File: src/rtl/mp_add_pkg.sv
// Shared types and sizing helpers for the multi-precision add sequencer.
// Pure declarations: no latency, no flow control.
package mp_add_pkg;

  typedef enum logic [1:0] {
    IDLE = 2'd0,
    WAIT = 2'd1,
    DONE = 2'd2
  } mp_state_e;

  localparam int MP_BITS    = 64;
  localparam int MP_WORDS   = 4;
  localparam int MP_ADD_LAT = 2;

  // Both widths are clamped to 1 so degenerate configs still elaborate.
  function automatic int idx_w(input int words);
    return (words > 1) ? $clog2(words) : 1;
  endfunction

  function automatic int cnt_w(input int lat);
    return (lat > 0) ? $clog2(lat + 1) : 1;
  endfunction

endpackage

File: src/rtl/mp_add_slice_mux.sv
// Picks word[idx] out of a packed multi-word operand.
// Combinational, zero latency; no flow control.
module mp_add_slice_mux
  import mp_add_pkg::*;
#(
  parameter int BITS  = MP_BITS,
  parameter int WORDS = MP_WORDS,
  parameter int IW    = idx_w(MP_WORDS)
) (
  input  logic [WORDS*BITS-1:0] vec,
  input  logic [IW-1:0]         idx,
  output logic [BITS-1:0]       slice
);

  always_comb begin
    slice = '0;
    for (int i = 0; i < WORDS; i++) begin
      if (idx == IW'(i)) slice = vec[i*BITS +: BITS];
    end
  end

endmodule

File: src/rtl/mp_add_seq.sv
// WORDS*BITS add sequenced word-by-word through an external ADD_LAT-stage adder; MPADD_SOVF_EN adds sovf.
// Latency: out_valid WORDS*(ADD_LAT+1) edges after accept.
// Backpressure: in_ready only in IDLE; result held in DONE until out_ready.
module mp_add_seq
  import mp_add_pkg::*;
#(
  parameter int BITS    = MP_BITS,
  parameter int WORDS   = MP_WORDS,
  parameter int ADD_LAT = MP_ADD_LAT
) (
  input  logic                  clk,
  input  logic                  rst_n,
  input  logic                  in_valid,
  output logic                  in_ready,
  input  logic [WORDS*BITS-1:0] in_a,
  input  logic [WORDS*BITS-1:0] in_b,
  input  logic                  in_c,
  output logic                  out_valid,
  input  logic                  out_ready,
  output logic [WORDS*BITS:0]   out_s,
  output logic [BITS-1:0]       add_a,
  output logic [BITS-1:0]       add_b,
  output logic                  add_c,
  input  logic [BITS:0]         add_s,
`ifdef MPADD_SOVF_EN
  output logic                  sovf,
`endif
  output logic                  busy
);

  localparam int TW = WORDS * BITS;
  localparam int IW = idx_w(WORDS);
  localparam int CW = cnt_w(ADD_LAT);

  mp_state_e         state_q, state_d;
  logic [IW-1:0]     idx_q, idx_d, idx_nxt;
  logic [CW-1:0]     cnt_q, cnt_d;
  logic [TW-1:0]     a_q, a_d, b_q, b_d;
  logic [BITS-1:0]   add_a_q, add_a_d, add_b_q, add_b_d;
  logic              add_c_q, add_c_d;
  logic [TW:0]       sum_q, sum_d;
  logic              out_valid_q, out_valid_d;
  logic [BITS-1:0]   slice_a, slice_b;
`ifdef MPADD_SOVF_EN
  logic              sovf_q, sovf_d;
`endif

  assign idx_nxt = idx_q + IW'(1);

  mp_add_slice_mux #(.BITS(BITS), .WORDS(WORDS), .IW(IW)) u_mux_a (
    .vec(a_q), .idx(idx_nxt), .slice(slice_a)
  );
  mp_add_slice_mux #(.BITS(BITS), .WORDS(WORDS), .IW(IW)) u_mux_b (
    .vec(b_q), .idx(idx_nxt), .slice(slice_b)
  );

  always_comb begin
    state_d     = state_q;
    idx_d       = idx_q;
    cnt_d       = cnt_q;
    a_d         = a_q;
    b_d         = b_q;
    add_a_d     = add_a_q;
    add_b_d     = add_b_q;
    add_c_d     = add_c_q;
    sum_d       = sum_q;
    out_valid_d = out_valid_q;
`ifdef MPADD_SOVF_EN
    sovf_d      = sovf_q;
`endif
    case (state_q)
      IDLE: begin
        if (in_valid) begin
          a_d     = in_a;
          b_d     = in_b;
          add_a_d = in_a[BITS-1:0];
          add_b_d = in_b[BITS-1:0];
          add_c_d = in_c;
          idx_d   = '0;
          cnt_d   = CW'(ADD_LAT);
          state_d = WAIT;
        end
      end
      WAIT: begin
        if (cnt_q != '0) begin
          cnt_d = cnt_q - CW'(1);
        end else begin
          for (int i = 0; i < WORDS; i++) begin
            if (idx_q == IW'(i)) sum_d[i*BITS +: BITS] = add_s[BITS-1:0];
          end
          if (idx_q != IW'(WORDS - 1)) begin
            add_a_d = slice_a;
            add_b_d = slice_b;
            add_c_d = add_s[BITS];
            idx_d   = idx_nxt;
            cnt_d   = CW'(ADD_LAT);
          end else begin
            sum_d[TW]   = add_s[BITS];
            out_valid_d = 1'b1;
            state_d     = DONE;
`ifdef MPADD_SOVF_EN
            // Carry into the MSB is recovered from the sum bit and both operand MSBs.
            sovf_d = add_s[BITS-1] ^ a_q[TW-1] ^ b_q[TW-1] ^ add_s[BITS];
`endif
          end
        end
      end
      DONE: begin
        if (out_ready) begin
          out_valid_d = 1'b0;
          state_d     = IDLE;
        end
      end
      default: state_d = IDLE;
    endcase
  end

  always_ff @(posedge clk) begin
    if (!rst_n) begin
      state_q     <= IDLE;
      idx_q       <= '0;
      cnt_q       <= '0;
      a_q         <= '0;
      b_q         <= '0;
      add_a_q     <= '0;
      add_b_q     <= '0;
      add_c_q     <= 1'b0;
      sum_q       <= '0;
      out_valid_q <= 1'b0;
`ifdef MPADD_SOVF_EN
      sovf_q      <= 1'b0;
`endif
    end else begin
      state_q     <= state_d;
      idx_q       <= idx_d;
      cnt_q       <= cnt_d;
      a_q         <= a_d;
      b_q         <= b_d;
      add_a_q     <= add_a_d;
      add_b_q     <= add_b_d;
      add_c_q     <= add_c_d;
      sum_q       <= sum_d;
      out_valid_q <= out_valid_d;
`ifdef MPADD_SOVF_EN
      sovf_q      <= sovf_d;
`endif
    end
  end

  assign in_ready  = (state_q == IDLE);
  assign busy      = (state_q != IDLE);
  assign out_valid = out_valid_q;
  assign out_s     = sum_q;
  assign add_a     = add_a_q;
  assign add_b     = add_b_q;
  assign add_c     = add_c_q;
`ifdef MPADD_SOVF_EN
  assign sovf      = sovf_q;
`endif

endmodule
File: config.mk
export PLATFORM = asap7
export DESIGN_NAME = mp_add_seq
export DESIGN_NICKNAME = d
export VERILOG_FILES = /design/src/rtl/mp_add_pkg.sv /design/src/rtl/mp_add_slice_mux.sv /design/src/rtl/mp_add_seq.sv
export SDC_FILE = /design/constraint.sdc
export NUM_CORES = 2
export LEC_CHECK = 0
export ABC_AREA = 1
export BUFFER_PORTS_ARGS = -buffer_cell BUFx2_ASAP7_75t_R
export CELL_PAD_IN_SITES_DETAIL_PLACEMENT = 1
export CELL_PAD_IN_SITES_GLOBAL_PLACEMENT = 1
export CORE_MARGIN = 1.2
export CORE_UTILIZATION = 44
export CORNER = BC
export CTS_CLUSTER_SIZE = 14
export DETAILED_ROUTE_END_ITERATION = 10
export PLACE_DENSITY_LB_ADDON = 0.1
export SLEW_MARGIN = 40
export SYNTH_ARGS = -nofsm -noshare
export SYNTH_HDL_FRONTEND = slang
export SYNTH_SLANG_ARGS = --single-unit
File: constraint.sdc
# times in ps, capacitances in fF
create_clock -name clk -period 250 [get_ports clk]
set_input_delay 12.5 -clock clk [delete_from_list [all_inputs] [get_ports clk]]
set_output_delay 12.5 -clock clk [all_outputs]
set_load 1 [all_outputs]
==> impl_metrics.py <==
metrics = {
    "run_status": {
        "status": "complete, but fails checks",
        "violations": "negative hold slack, negative setup slack",
    },
    "sta": {
        "slew_headroom_pct": 25.3,
        "whs_ps": -16.3,
        "drv_slew": 0,
        "fin_crit_sh_pct": 108,
        "skew_ps": 9.46,
        "fin_crit_ps": 271,
        "hold_viol": 183,
        "tns_ps": -534,
        "setup_viol": 41,
        "setup_slack_ps": -21.2,
        "worst_pin_slew_ps": 239,
        "max_freq_mhz": 3690,
    },
    "global_routing": {
        "grt_overflow": 0,
        "grt_max_degree": 78,
        "track_usage_pct": 15.3,
        "grt_pass1_wl_um": 31400,
        "first_global_vias": 50977,
    },
    "clocking": {
        "root_buffer": "BUFx8",
        "insertion_delay_ps": 83,
        "clkSlewWorstSetupHoldPaths_ps": 14,
        "cts_tree": "done",
        "numCtsBuffers": 74,
        "htree_levels": 3,
        "cts_sinks": 905,
        "cts_buffer_depth": 3,
    },
    "power_and_ir_drop": {
        "seqPwrFrac_pct": 40.9,
        "p_clk_share_pct": 32.7,
        "internal_power_w": 0.0107,
        "cellPowerDensity_nw_per_um2": 16100,
        "switchingPower_w": 0.00455,
        "vdd_drop_max_mv": 11.2,
        "p_leak_nw": 573,
        "combPwrFrac_pct": 26.4,
        "power_w": 0.0152,
        "swShare_pct": 29.9,
    },
    "yosys": {
        "netlist_instances": 5004,
        "yosysMostFrequentCell": "OA21x2",
        "ys_ff_latch": 905,
        "synth_top_cell_area_share_pct": 40.8,
        "seq_area_frac_synth_pct": 40.8,
        "synth.area.top_cells": "DFFHQNx1 41%, OA21x2 16%, AOI21x1 14%, NOR2x1 6.3%, NAND2x1 5.3%",
        "async_flop_share_pct": 0,
        "postSynthAreaPerCell_um2": 0.129,
        "synthDistinctLibCells": 23,
        "ys.warnings.count": 1,
        "yosysTopAreaCell": "DFFHQNx1",
        "syn-num-nets": 5586,
        "synth_top_cells_by_count": "1028 x OA21x2, 905 x DFFHQNx1, 774 x AOI21x1",
        "synth_ff_type": "DFFHQNx1",
        "syn-cell-area_um2": 647,
    },
    "critical_path": {
        "reg2reg_slack_ps": -21,
        "crit_path_start_kind": "flop",
        "worstPathArrival_ps": 337,
        "endpoint_kind": "flop",
        "required_ps": 316,
        "path_max_fanout": 75,
        "path_class": "reg2reg",
    },
    "finish": {
        "syn_to_final_growth_pct": 46.2,
        "n_antenna_cell": 0,
        "drive_gt1_share_pct": 58.6,
        "nNetsFinal": 9149,
    },
    "flow_run": {
        "drv_cap": 0,
    },
    "route": {
        "finalWirelength_um": 28200,
        "drt_iter0_markers": 885,
        "vias": 65167,
        "routedWlPerCell_um": 3.15,
        "drtAntennaViolNets": 0,
        "dr.pass1.iters": 4,
        "drc_errors": 0,
        "avgViaCountPerCell": 7.30,
    },
    "min_path": {
        "hold_path_class": "in2reg",
    },
    "placement": {
        "post-place-ws_ps": 19.4,
        "portBuffers": 970,
        "place_congestion": 0.585,
        "hpwlAfterDp_um": 14800,
    },
    "floorplan": {
        "ioPinCount": 971,
        "dieArea_um2": 1660,
        "die_x_um": 40.7,
        "std_cell_rows": 141,
        "design.core.area_um2": 1460,
        "die_h_um": 40.7,
        "start_util_pct": 44.4,
    },
}
## metal layers
metal / wire (µm) / share of wire [%] / GRT usage (%) / vias up
M1: - / - / - / 23149
M3: 14500 / 51 / 31.9 / 5369
M5: 1850 / 6.5 / 4.58 / 22
M2: 8350 / 30 / 32.4 / 35341
M7: 26 / 0.092 / 0 / -
M6: 19 / 0.067 / 0 / 10
M4: 3450 / 12 / 5.40 / 1276
## through the flow
| step | utilization (%) | cell area, µm² | std cells |
|---|---|---|---|
| 4_1_cts | 57.3 | 836 | 7436 |
| 3_3_place_gp | 49.4 | 720 | 6108 |
| 3_5_place_dp | 49.4 | 720 | 6108 |
| 2_1_floorplan | - | 647 | 5004 |
| 6_report | 64.9 | 945 | 8932 |
| 5_1_grt | 64.9 | 945 | 8932 |
## logic make-up (layout without fill, tap and decap cells)
family | after synthesis | after routing | share of synthesized area, %
compound gates | 1806 | 1806 | 30.3
simple gates | 1176 | 1176 | 19.4
buf+inv | 1117 | 4692 | 9.59
flops | 905 | 905 | 40.8
## path summary, 6_finish.rpt
| path | start | end | cells after the start |
|---|---|---|---|
| worst min register to register | out_valid | out_valid | 1 |
| worst min-delay path | in_b[81] | b_q[81] | 5 |
| worst max register to register | cnt_q[0] | out_s[227] | 5 |
| worst max-delay path | cnt_q[0] | out_s[227] | 5 |
## power by group through the flow
stage               registers (W)  logic (W)  clock network (W)
floorplan                 0.00634    0.00207                  0
global placement          0.00635    0.00278                  0
detailed placement        0.00636    0.00279                  0
CTS                       0.00622    0.00329            0.00492
global route              0.00625    0.00413            0.00510
finish                    0.00624    0.00402            0.00498
## cells in the final DEF, fill, tap and decap left out, drive strengths merged, types with 2 or more instances in the layout
master and instances:
AND2 3, NOR3 175, AND3 4, NAND2 393, DFFHQN 905, CKINVDC 3, AOI21 774, INV 718
AO21 2, BUF 3971, OA21 1028, NAND3 129, NOR2 470
## flip-flops by register name (all words and copies together), names as in the netlist
register	cells
out_s	257
a_q	256
b_q	256
add_a	64
add_b	64
cnt_q	2
idx_q	2
state_q	2
add_c	1
out_valid	1
## worst max-delay path, cell delays in order, from the launching register on
cell	delay, ps
DFFHQNx1	44
NAND2x1	27
NOR2x2	26
NAND2x2	20
BUFx24	24
OA21x2	36
## area by class of cell
cell class / count / area [µm²]
multi-input cells: 2982 / 322
flip-flops and latches: 905 / 264
clock inverters: 5 / 1.43
well taps: 353 / 10.3
clock buffers: 83 / 23.9
fillers: 11975 / 512
inverters: 716 / 31.4
repair buffers: 3888 / 293
## what timing repair did
action,CTS,global route
setup endpoints to repair,0,38
gates resized for setup,0,1
endpoints found under the hold margin,905,890
setup buffers,0,6
hold buffers,1240,1489
Power figures use the tool's default switching activity.
